## src/rtl/fifo_ptr_pkg.sv

```systemverilog
// Shared FIFO pointer definitions: default widths, write-side FSM states and the
// full-detect helper used by both the write and read pointer controllers.
package fifo_ptr_pkg;

    localparam int unsigned FIFO_ADDR_W = 8;
    localparam int unsigned FIFO_STAT_W = 16;

    typedef enum logic [1:0] {
        ST_IDLE    = 2'd0,
        ST_PKT     = 2'd1,
        ST_DISCARD = 2'd2
    } wp_state_t;

    // Full when the slot after wp is rp (one slot kept unused); aw must be < 32.
    function automatic logic ptr_full(input logic [31:0] wp, input logic [31:0] rp,
                                      input int unsigned aw);
        logic [31:0] mask;
        mask = (32'd1 << aw) - 32'd1;
        return (((wp + 32'd1) ^ rp) & mask) == 32'd0;
    endfunction

endpackage

```

## src/rtl/fifo_wp_stats.sv

```systemverilog
// Saturating packet/drop counter pair for the FIFO write-pointer controller.
module fifo_wp_stats
    import fifo_ptr_pkg::*;
#(
    parameter int unsigned STAT_W = FIFO_STAT_W
) (
    input  logic              clk,
    input  logic              rst,
    input  logic              pkt_inc,
    input  logic              drop_inc,
    output logic [STAT_W-1:0] pkt_cnt,
    output logic [STAT_W-1:0] drop_cnt
);

    always_ff @(posedge clk) begin
        if (rst) begin
            pkt_cnt  <= '0;
            drop_cnt <= '0;
        end else begin
            if (pkt_inc && (pkt_cnt != '1))
                pkt_cnt <= pkt_cnt + STAT_W'(1);
            if (drop_inc && (drop_cnt != '1))
                drop_cnt <= drop_cnt + STAT_W'(1);
        end
    end

endmodule

```

## src/rtl/fifo_wp_ctrl.sv

```systemverilog
// Packet FIFO write-pointer controller: speculative WP, WP_commit published on eop,
// rollback on drop/overflow. Optional stats counters under FIFO_WP_STATS_EN.
module fifo_wp_ctrl
    import fifo_ptr_pkg::*;
#(
    parameter int unsigned ADDR_W = FIFO_ADDR_W
`ifdef FIFO_WP_STATS_EN
    ,
    parameter int unsigned STAT_W = FIFO_STAT_W
`endif
) (
    input  logic              clk,
    input  logic              rst,
    input  logic              wr_en,
    input  logic              wr_sop,
    input  logic              wr_eop,
    input  logic              drop,
    input  logic [ADDR_W-1:0] RP,
    output logic              mem_we,
    output logic [ADDR_W-1:0] mem_addr,
    output logic [ADDR_W-1:0] WP,
    output logic [ADDR_W-1:0] WP_commit,
    output logic              FIFO_FULL,
    output logic              pkt_drop,
    output logic              proto_err
`ifdef FIFO_WP_STATS_EN
    ,
    output logic [STAT_W-1:0] pkt_cnt,
    output logic [STAT_W-1:0] drop_cnt
`endif
);

    wp_state_t state;
    logic      full;
    logic      accept;
    logic      commit;

    assign full      = ptr_full(32'(WP), 32'(RP), ADDR_W);
    assign FIFO_FULL = full;
    assign mem_addr  = WP;

    always_comb begin
        accept = 1'b0;
        case (state)
            ST_IDLE: accept = wr_en & wr_sop & ~full;
            ST_PKT:  accept = wr_en & ~drop & ~wr_sop & ~full;
            default: accept = 1'b0;
        endcase
    end

    // A word presented during reset is never written.
    assign mem_we = accept & ~rst;
    assign commit = accept & wr_eop;

    always_ff @(posedge clk) begin
        if (rst) begin
            state     <= ST_IDLE;
            WP        <= '0;
            WP_commit <= '0;
            pkt_drop  <= 1'b0;
            proto_err <= 1'b0;
        end else begin
            pkt_drop  <= 1'b0;
            proto_err <= 1'b0;
            if (accept)
                WP <= WP + ADDR_W'(1);
            if (commit)
                WP_commit <= WP + ADDR_W'(1);
            case (state)
                ST_IDLE: begin
                    if (wr_en) begin
                        if (!wr_sop) begin
                            proto_err <= 1'b1;
                        end else if (full) begin
                            pkt_drop <= 1'b1;
                            state    <= wr_eop ? ST_IDLE : ST_DISCARD;
                        end else if (!wr_eop) begin
                            state <= ST_PKT;
                        end
                    end
                end
                ST_PKT: begin
                    // drop, nested sop and overflow all abort the packet the same way
                    if (drop || (wr_en && (wr_sop || full))) begin
                        WP       <= WP_commit;
                        pkt_drop <= 1'b1;
                        state    <= (wr_en && wr_eop) ? ST_IDLE : ST_DISCARD;
                    end else if (wr_en && wr_eop) begin
                        state <= ST_IDLE;
                    end
                end
                ST_DISCARD: begin
                    if (wr_en && wr_eop)
                        state <= ST_IDLE;
                end
                default: state <= ST_IDLE;
            endcase
        end
    end

`ifdef FIFO_WP_STATS_EN
    fifo_wp_stats #(
        .STAT_W(STAT_W)
    ) u_stats (
        .clk     (clk),
        .rst     (rst),
        .pkt_inc (commit),
        .drop_inc(pkt_drop),
        .pkt_cnt (pkt_cnt),
        .drop_cnt(drop_cnt)
    );
`endif

endmodule
```

## config.mk

```make
export PLATFORM = asap7
export DESIGN_NAME = fifo_wp_ctrl
export DESIGN_NICKNAME = d
export VERILOG_FILES = /design/src/rtl/fifo_ptr_pkg.sv /design/src/rtl/fifo_wp_stats.sv /design/src/rtl/fifo_wp_ctrl.sv
export SDC_FILE = /design/constraint.sdc
export NUM_CORES = 1
export LEC_CHECK = 0
export BUFFER_PORTS_ARGS = -buffer_cell BUFx2_ASAP7_75t_R
export CAP_MARGIN = 20
export CORE_MARGIN = 1.2
export CORE_UTILIZATION = 40
export CORNER = BC
export DETAILED_ROUTE_END_ITERATION = 7
export GPL_ROUTABILITY_DRIVEN = 0
export PLACE_DENSITY = 0.7
export SLEW_MARGIN = 20
export SYNTH_ARGS = -nofsm -noshare
export SYNTH_HDL_FRONTEND = slang
export SYNTH_SLANG_ARGS = --single-unit
```

## constraint.sdc

```tcl
# times in ps, capacitances in fF
create_clock -name clk -period 260 [get_ports clk]
set_input_delay 13 -clock clk [delete_from_list [all_inputs] [get_ports clk]]
set_output_delay 13 -clock clk [all_outputs]
set_load 1 [all_outputs]
```

==> results of run 1 <==
## layout by cell type (no fill, tap or decap), drive strengths merged
cell type	n
OA22	1
AOI21	3
AOI211	3
NAND3	1
XOR2	6
AND5	1
DFFHQN	20
OA21	9
OR3	16
AO22	1
OAI21	1
OR5	2
AND4	3
BUF	71
AND2	1
AO211	1
AO21	15
OR4	1
NOR2	7
AND3	6
NAND2	10
AO32	4
INV	25
NOR3	1
OA211	9
XNOR2	11
OR2	7
## layout make-up
class | instances | area, um^2
Multi-Input combinational cell | 120 | 13.52
Fill cell | 284 | 23.82
Inverter | 25 | 1.152
Sequential cell | 20 | 5.832
Tap cell | 52 | 1.516
Clock buffer | 4 | 0.3353
Timing Repair Buffer | 67 | 5.380
## cell usage after synthesis (2+ instances only)
cell	instances	area share [%]
INVx1	24	4.8
DFFHQNx1	20	26
OR3x1	16	6.4
BUFx2	14	4.6
AO21x1	12	4.8
NAND2x1	9	3.6
OA211x2	9	4.8
OA21x2	9	4.2
XNOR2x1	7	5.6
AND3x1	6	2.4
NOR2x1	6	2.4
OR2x2	6	2.4
XOR2x2	6	4.4
AO32x1	4	2.1
XNOR2x2	4	2.9
AND4x1	3	1.4
AO21x2	3	1.4
AOI211x1	3	2.4
AOI21x1	3	1.6
BUFx6f	3	2.0
OR5x1	2	1.1
## timing repair
item,4_1_cts,5_1_grt
endpoints found under the setup margin,2,7
pin swaps,2,4
hold buffers,1,0
setup buffers,6,7
gates resized for setup,2,4
endpoints found under the hold margin,1,0
## through the flow
stage	setup slack (ps)	area [um^2]	utilization (%)
floorplan	-2.810	22.03	-
CTS	0.6884	27.03	52.43
finish	5.113	27.73	53.79
detailed placement	1.014	26.07	50.57
global placement	4.794	26.07	50.57
global route	-0.2108	27.73	53.79
## state kept, by name (all words and copies together) (netlist names)
name	count
proto_err	1
pkt_drop	1
WP_commit	8
WP	8
state	2
## path summary, 6_finish.rpt
kind / slack (ps) / endpoint
max: 5 / mem_we
min: 1 / state[0]
max reg2reg: 6 / WP_commit[7]
min reg2reg: 44 / WP_commit[4]
## cells by family (layout without fill, tap and decap cells)
kind of cell,count (synthesis),in the layout
AND/OR/NAND/NOR,56,56
buffers and inverters,43,96
AO/OA/AOI/OAI,47,47
flip-flops,20,20
XOR/XNOR,17,17
## per-layer routing
| metal | track usage [%] | share of wire (%) | wire length (um) | vias to the layer above |
|---|---|---|---|---|
| M7 | 0 | 0 | 0 | - |
| M6 | 0 | 0 | 0 | 0 |
| M5 | 1.973 | 2.7 | 13 | 0 |
| M4 | 1.861 | 11 | 53 | 12 |
| M3 | 11.06 | 45 | 219 | 116 |
| M2 | 14.32 | 41 | 203 | 918 |
| M1 | - | - | - | 712 |
## worst max-delay path, cell delays in order, from the launching register on
cell,delay [ps]
DFFHQNx1,45
OR5x1,44
XNOR2x1,22
XOR2x2,28
OA21x2,21
NAND2x2,9
INVx3,8
NOR3x1,10
BUFx3,18
## where the power goes
| part | total (W) | switching, W | internal (W) | leakage (nW) |
|---|---|---|---|---|
| Clock | 0.0000646 | 0.0000396 | 0.0000250 | 0.217 |
| Combinational | 0.0000701 | 0.0000338 | 0.0000363 | 15.9 |
| Sequential | 0.000123 | 0.00000260 | 0.000120 | 3.29 |
| Total | 0.000258 | 0.0000759 | 0.000182 | 19.4 |
==> impl_metrics.tcl, run 1 <==
set metrics [dict create \
    min_period_ps 254.9 \
    clkLatencyLatePin_ps 35 \
    final.period_utilization_pct 98.03 \
    critical_path_class "flip-flop to output port" \
    layout-drive-gt1-share_pct 49.15 \
    dieArea_um2 96.45 \
    setup_viol 0 \
    post_synth.cell_area_avg_um2 0.1204 \
    htree_levels 1 \
    worstPathArrival_ps 242 \
    drc 0 \
    clock_skew_ps 3.200 \
    synth_ff_type "DFFHQNx1" \
    drtAntennaViolNets 0 \
    hold_path_depth 3 \
    critPathCaptureType "output port" \
    dieHeight_um 9.821 \
    portBuffers 41 \
    synth-seq-cells 20 \
    final-hold-violation-count 0 \
    hold_path.startpoint "drop" \
    fp.dieW_um 9.821 \
    numCtsBuffers 3 \
    cts_tree "done" \
    cp-start-kind "flip-flop" \
    first_global_vias 1632 \
    firstDrtPassIters 2 \
    synth_xor_area_share_pct 12.84 \
    power.total_w 0.0002575 \
    synth_comb_area_leader "simple AND/OR/NAND/NOR gates" \
    start_util_pct 42.73 \
    finalWirelength_um 490 \
    grt_pass1_wl_um 755 \
    run_status "finished clean" \
    final_nets 251 \
    netlist_area_um2 22.03 \
    hp-class "input port to flip-flop" \
    synth_fa_ha_area_share_pct 0 \
    area_delta_synth_final_pct 25.88 \
    max_slew.worst_pin.slew_ps 80.14 \
    maxSlewViolCount 0 \
    gr-total-overflow 0 \
    vias_per_cell 6.104 \
    grt_use_total_pct 6.013 \
    synthArstFlopShare_pct 0 \
    synthSimpleGateAreaFrac_pct 24.49 \
    hpwlAfterDp_um 365.2 \
    maxSlewHeadroom_pct 74.96 \
    yosysSeqAreaShare_pct 26.47 \
    synth_cell_types 35 \
    synth-compound-area-share_pct 24.02 \
    setup_tns_ps 0 \
    cts_root_buffer "BUFx2" \
    coreArea_um2 51.55 \
    grt_max_degree 15 \
    peakVddDrop_mv 2.825 \
    ff2ff_path_depth 9 \
    whs_ps 1.199 \
    clockBufferDepth 2 \
    leakagePower_nw 19.42 \
    yosys_warnings 1 \
    num_antenna_cells 0 \
    fin_cells 288 \
    dr_total_vias 1758 \
    synth_fp_nets 197 \
    cts_sinks 20 \
    worstPathRequired_ps 247 \
    num_rows 26 \
    fmax_ghz 3.923 \
    clk_pin_slew_ps 27 \
    cp-startpoint "WP[2]" \
    reg2reg_from "WP[2]" \
    ios 42 \
    powerDensity_mw_per_mm2 9286 \
    drv_cap 0 \
    first_iter_violations 24 \
    dpl.cell_count 270 \
    synthCells 183 \
    routedWlPerCell_um 1.701 \
    cp_max_fo 4 \
]
(Power assumes the default switching activity.)
==> inputs of run 2 (changes only) <==
--- a/config.mk
+++ b/config.mk
@@ -5,6 +5,7 @@
 export SDC_FILE = /design/constraint.sdc
 export NUM_CORES = 1
 export LEC_CHECK = 0
+export ABC_AREA = 1
 export BUFFER_PORTS_ARGS = -buffer_cell BUFx2_ASAP7_75t_R
 export CAP_MARGIN = 20
 export CORE_MARGIN = 1.2
@@ -12,7 +13,7 @@
 export CORNER = BC
 export DETAILED_ROUTE_END_ITERATION = 7
 export GPL_ROUTABILITY_DRIVEN = 0
-export PLACE_DENSITY = 0.7
+export PLACE_DENSITY = 0.69
 export SLEW_MARGIN = 20
 export SYNTH_ARGS = -nofsm -noshare
 export SYNTH_HDL_FRONTEND = slang
==> run 2 against run 1 <==
Net effect: the flow now finishes with violations (setup timing); area after synthesis up 20%; global-route usage is 0.20 points higher; sequential power increased by 7%; first-iteration DRC count increased by 4.2%; clock skew down 0.35 ps; critical path depth grew 3; combinational power up 95%; register-to-register slack got worse by 13 ps; count of clock-buffer cells in the layout unchanged; sequential share of layout area fell by 4.8 points; core utilization rose by 2.9 points; worst hold slack improved by 3.0 ps; critical path type unchanged; largest power group is now combinational logic.
==> impl_metrics.tcl, run 2 <==
set metrics [dict create \
    worst_slack_ps -10.65 \
    maxSlewViolCount 0 \
    final.period_utilization_pct 104.1 \
    start_util_pct 41.82 \
    leakagePower_nw 24.83 \
    cts_tree "done" \
    firstDrtPassIters 2 \
    grt_max_degree 14 \
    yosysTopAreaCellShare_pct 21.99 \
    dieArea_um2 111.1 \
    dr_total_vias 2103 \
    fin_cells 373 \
    drt-m2-wl_um 224 \
    area_delta_synth_final_pct 35.51 \
    run_status "complete, but fails checks" \
    critPathCaptureType "output port" \
    first_iter_violations 25 \
    cts_sinks 20 \
    num_antenna_cells 0 \
    hold_path_depth 3 \
    hpwlAfterDp_um 443.1 \
    layout-drive-gt1-share_pct 41.27 \
    cp-start-kind "flip-flop" \
    clk_pin_slew_ps 27 \
    ios 42 \
    worstPathArrival_ps 258 \
    ys_top_cells_by_count "40 x INVx1, 38 x NAND2x1, 29 x AOI21x1" \
    finalWirelength_um 561 \
    final_nets 330 \
    min_period_ps 270.7 \
    synth-seq-cells 20 \
    max_slew.worst_pin.slew_ps 83.64 \
    num_rows 29 \
    endpoint "mem_we" \
    synth_cell_types 22 \
    setup_viol 19 \
    power.total_w 0.0003330 \
    synth_fp_nets 245 \
    drc 0 \
    drtAntennaViolNets 0 \
    routedWlPerCell_um 1.504 \
    violations "setup timing" \
    hp-class "input port to flip-flop" \
    ff2ff_path_depth 13 \
    yosysSeqAreaShare_pct 21.99 \
    gr-total-overflow 0 \
    powerDensity_mw_per_mm2 9265 \
    portBuffers 41 \
    post_synth.cell_area_avg_um2 0.1148 \
    peakVddDrop_mv 2.625 \
    final-hold-violation-count 0 \
    wl_m3_um 274 \
    cts_root_buffer "BUFx2" \
    cp_max_fo 4 \
    critical_path_class "flip-flop to output port" \
    r2r_slack_ps -8 \
    worstPathRequired_ps 247 \
    first_global_vias 2067 \
    cp-startpoint "WP[0]" \
    fp.dieW_um 10.54 \
    reg2reg_from "WP[0]" \
    synth_area_leaders "DFFHQNx1 22%, AOI21x1 13%, NAND2x1 13%, OAI21x1 9.7%, NAND3x1 7.3%" \
    worst_r2r_endpoint "WP[3]" \
    dieHeight_um 10.54 \
    final_common_cell "BUFx2" \
    whs_ps 4.195 \
    grt_use_total_pct 6.215 \
    clockBufferDepth 2 \
    rsz0062_at_grt "yes" \
    grt_pass1_wl_um 894 \
    vias_per_cell 5.638 \
    numCtsBuffers 3 \
    final_cell_mix "46 x BUFx2, 38 x INVx1, 36 x NAND2x1" \
    yosysMostFrequentCell "INVx1" \
    wl_m4_um 34 \
    clkLatencyLatePin_ps 36 \
    coreArea_um2 63.42 \
    synthArstFlopShare_pct 0 \
    yosys.area.top_type "DFFHQNx1" \
    clock_skew_ps 2.851 \
    synthCells 231 \
    synth_ff_type "DFFHQNx1" \
    netlist_area_um2 26.52 \
    dpl.cell_count 348 \
    largestRegisters "WP (8), WP_commit (8), state (2)" \
    htree_levels 1 \
    fmax_ghz 3.695 \
    drv_cap 0 \
    yosys_warnings 1 \
    maxSlewHeadroom_pct 73.86 \
]
==> run 2: changes by cell type after synthesis, sizes merged, moves of 5 or more <==
cell   delta
OR3      -16
AOI21    +26
AO21     -10
OA21      -7
XNOR2     -8
NOR2     +18
OA211     -9
NAND3    +12
OAI21    +21
BUF       -5
INV      +16
NAND2    +29
AND2      +6
OR2       -7
==> run 2: metal layers <==
layer | GRT usage, % | vias to the layer above | share of wire (%)
M7 | 0 | - | 0
M6 | 0 | 0 | 0
M4 | 1.162 | 26 | 6.1
M5 | 2.748 | 0 | 4.8
M1 | - | 883 | -
M2 | 13.64 | 1115 | 40
M3 | 12.53 | 79 | 49
==> run 2: what timing repair did <==
item	in CTS	in global routing
cloned	0	1
setup buffers	6	10
pin swaps	16	11
hold endpoints to repair	8	0
gates resized for setup	8	8
hold buffers	4	0
setup endpoints to repair	15	19
==> run 2: worst max-delay path, cell delays in order, from the launching register on <==
cell	delay, ps
DFFHQNx1	50
NOR2x2	18
NAND2x2	19
NOR2x2	12
XOR2x2	27
XOR2x2	28
INVx3	8
NAND3x2	15
NAND2x2	8
BUFx3	13
NOR2x1	6
BUFx3	13
==> run 2: final cells by class <==
type / instances / area (um^2)
fillers: 359 / 27.48
multi-input cells: 157 / 17.88
repair buffers: 92 / 8.238
flip-flops and latches: 20 / 5.832
inverters: 41 / 1.881
well taps: 58 / 1.691
clock buffers: 4 / 0.3353
repair inverters: 1 / 0.08748
==> run 2: logic make-up (layout without fill, tap and decap cells) <==
logic type,after synthesis,in the layout,share of synthesized area (%)
XOR/XNOR,9,9,5.443
buffers and inverters,54,138,11.27
flip-flops,20,20,21.99
AO/OA/AOI/OAI,58,58,24.85
AND/OR/NAND/NOR,90,90,36.45
==> run 2: per-stage QoR <==
stage / setup WS (ps) / utilization [%] / area [um^2] / TNS, ps
floorplan: -31.54 / - / 26.54 / -385.3
global placement: -5.570 / 52.30 / 33.17 / -29.84
detailed placement: -7.859 / 52.30 / 33.17 / -43.94
CTS: -11.55 / 54.74 / 34.72 / -16.36
global route: -18.62 / 56.67 / 35.94 / -285.6
finish: -10.65 / 56.67 / 35.94 / -98.57
==> run 2: worst min-delay path by stage <==
stage	endpoint	start	slack, ps
final	state[0]	wr_eop	4
after detailed placement	proto_err	wr_sop	33
after floorplan	proto_err	wr_en	13
after global placement	proto_err	wr_sop	33
after CTS	state[0]	wr_eop	2
after global routing	state[0]	wr_eop	4
==> run 2: power breakdown <==
group	switching (W)	leakage, nW	internal, W
registers	0.00000690	3.28	0.000125
clock network	0.0000393	0.217	0.0000250
logic	0.0000730	21.3	0.0000642
total	0.000119	24.8	0.000214
==> inputs of run 3 (changes only) <==
--- a/config.mk
+++ b/config.mk
@@ -13,7 +13,6 @@
 export CORNER = BC
 export DETAILED_ROUTE_END_ITERATION = 7
 export GPL_ROUTABILITY_DRIVEN = 0
-export PLACE_DENSITY = 0.69
 export SLEW_MARGIN = 20
 export SYNTH_ARGS = -nofsm -noshare
 export SYNTH_HDL_FRONTEND = slang
==> run 3 against run 2 <==
Net effect: wire length is 0.18% lower; flip-flop and latch count stayed put; cell count is 1.6% lower; critical path depth stayed put; sequential share of layout area is 0.12 points higher; count of clock-buffer cells in the layout is 1 lower; register-to-register slack hardly changed; sequential power hardly changed; cell area is 0.49% lower; clock power is 10% lower; the run still ends with setup timing unresolved; first-iteration DRC count is 4.0% lower; fmax is 0.18% higher; largest cell class unchanged; largest power group unchanged.
==> impl_metrics.tcl, run 3 (synthesis gave the netlist of run 2 again) <==
set metrics [dict create \
    numCtsBuffers 3 \
    cts_root_buffer "BUFx2" \
    firstDrtPassIters 4 \
    drtAntennaViolNets 0 \
    grt_use_total_pct 6.226 \
    clk_pin_slew_ps 28 \
    num_antenna_cells 0 \
    maxSlewHeadroom_pct 74.80 \
    num_rows 29 \
    maxSlewViolCount 0 \
    p_comb_share_pct 41.5 \
    dr_total_vias 2017 \
    layout-drive-gt1-share_pct 43.04 \
    hp-class "input port to flip-flop" \
    routedWlPerCell_um 1.526 \
    first_global_vias 1938 \
    worst_slack_ps -10.17 \
    setup_viol 9 \
    first_iter_violations 24 \
    internal_power_w 0.0002029 \
    largestRegisters "WP (8), WP_commit (8), state (2)" \
    r2r_slack_ps -9 \
    clock_skew_ps 3.131 \
    drv_cap 0 \
    final_cell_mix "45 x BUFx2, 38 x INVx1, 36 x BUFx3" \
    max_slew.worst_pin.slew_ps 80.65 \
    final_common_cell "BUFx2" \
    dieArea_um2 111.1 \
    fmax_ghz 3.701 \
    cts_tree "done" \
    clockBufferDepth 2 \
    p_sw_w 0.0001221 \
    start_util_pct 41.82 \
    worst_r2r_endpoint "WP[5]" \
    ios 42 \
    worstPathRequired_ps 247 \
    peakVddDrop_mv 2.439 \
    finalWirelength_um 560 \
    drc 0 \
    fp.dieW_um 10.54 \
    postLayoutCoreUtil_pct 56.39 \
    violations "setup timing" \
    ff2ff_path_depth 13 \
    worstPathArrival_ps 257 \
    cts_sinks 20 \
    vias_per_cell 5.496 \
    run_status "complete, but fails checks" \
    gr-total-overflow 0 \
    final_nets 324 \
    p_sw_share_pct 37.57 \
    dieHeight_um 10.54 \
    pwr-share-clk_pct 17.8 \
    coreArea_um2 63.42 \
    path_cells "NOR2x2, NAND2x2, NOR2x2, XOR2x2, XOR2x2, INVx3, NAND3x2, NAND2x1, BUFx3, NOR2x1, BUFx3" \
    grt_pass1_wl_um 876 \
    endpoint "mem_we" \
    fillers 388 \
    dpl.cell_count 350 \
    grt_max_degree 14 \
    reg2reg_from "WP[0]" \
    critPathCaptureType "output port" \
    min_period_ps 270.2 \
    cp_slowest_cell "DFFHQNx1" \
    portBuffers 41 \
    pwr-share-seq_pct 40.7 \
    area_delta_synth_final_pct 34.85 \
    cp_max_fo 5 \
    cp-start-kind "flip-flop" \
    max_stage_delay_ps 50 \
    cp-startpoint "WP[0]" \
    leakagePower_nw 24.54 \
    htree_levels 1 \
    powerDensity_mw_per_mm2 9087 \
    final-hold-violation-count 0 \
    power.total_w 0.0003250 \
    final.period_utilization_pct 103.9 \
    rsz0062_at_grt "yes" \
    clkLatencyLatePin_ps 36 \
    critical_path_class "flip-flop to output port" \
    fin_cells 367 \
    hpwlAfterDp_um 452.4 \
]
[run 3: cell types whose count changed in the layout (fill, tap and decap cells not counted), moves of 2 or more]
cell and change:
NAND3x1 -4, BUFx6f -6, NAND3x2 +4, INVx3 +2, NAND2x1 -4, INVx4 -2
NAND2x2 +4
[run 3: worst min-delay path by stage]
stage | startpoint | end | slack, ps | cells past startpoint
global placement | wr_sop | proto_err | 33 | 3
CTS | wr_eop | state[0] | 1 | 3
floorplan | wr_en | proto_err | 13 | 1
global route | wr_eop | state[0] | 2 | 3
detailed placement | wr_sop | proto_err | 33 | 3
finish | wr_eop | state[0] | 2 | 3
[run 3: area by class of cell]
cell class                 count  area [um^2]  share of cell area [%]
clock buffer                   3       0.2187                  0.6115
timing repair buffer          86        7.377                   20.63
sequential                    20        5.847                   16.35
timing repair inverter         1      0.05832                  0.1631
clock inverter                 1      0.07290                  0.2038
tap                           58        1.691                   4.729
multi-input combinational    157        18.63                   52.10
inverter                      41        1.866                   5.218
[run 3: repair_timing]
item / CTS / global route
cloned: 0 / 1
hold endpoints to repair: 7 / 0
pin swaps: 12 / 26
setup buffers: 5 / 6
hold buffers: 3 / 0
resized for setup: 4 / 15
endpoints found under the setup margin: 7 / 19
[run 3: layer usage]
layer	vias up	GRT usage [%]	wire length [um]
M5	0	2.108	21
M2	1051	13.65	223
M1	868	-	-
M3	75	12.75	279
M4	23	1.525	35
M7	-	0	0
M6	0	0	0
[run 3: critical path, delay by kind of cell, from the launching register on]
| family | cells | cell delay, ps |
|---|---|---|
| xor+xnor | 2 | 54 |
| buf+inv | 3 | 36 |
| flops | 1 | 50 |
| simple gates | 6 | 78 |
[run 3: power by group through the flow]
stage	Sequential [W]	Clock (W)	Combinational, W
6_report	0.000132	0.0000579	0.000135
5_1_grt	0.000133	0.0000628	0.000141
3_5_place_dp	0.000136	0	0.000126
3_3_place_gp	0.000136	0	0.000126
4_1_cts	0.000132	0.0000601	0.000128
2_1_floorplan	0.000135	0	0.0000927
[run 3: metrics by stage]
step	hold slack, ps	TNS, ps	worst slack, ps	cell area (um^2)
2_1_floorplan	13.13	-385.3	-31.54	26.54
3_3_place_gp	33.03	0	3.999	33.23
3_5_place_dp	32.99	0	0.4730	33.23
4_1_cts	1.069	-31.73	-10.55	34.19
5_1_grt	1.542	-156.7	-19.79	35.76
6_report	2.333	-55.24	-10.17	35.76
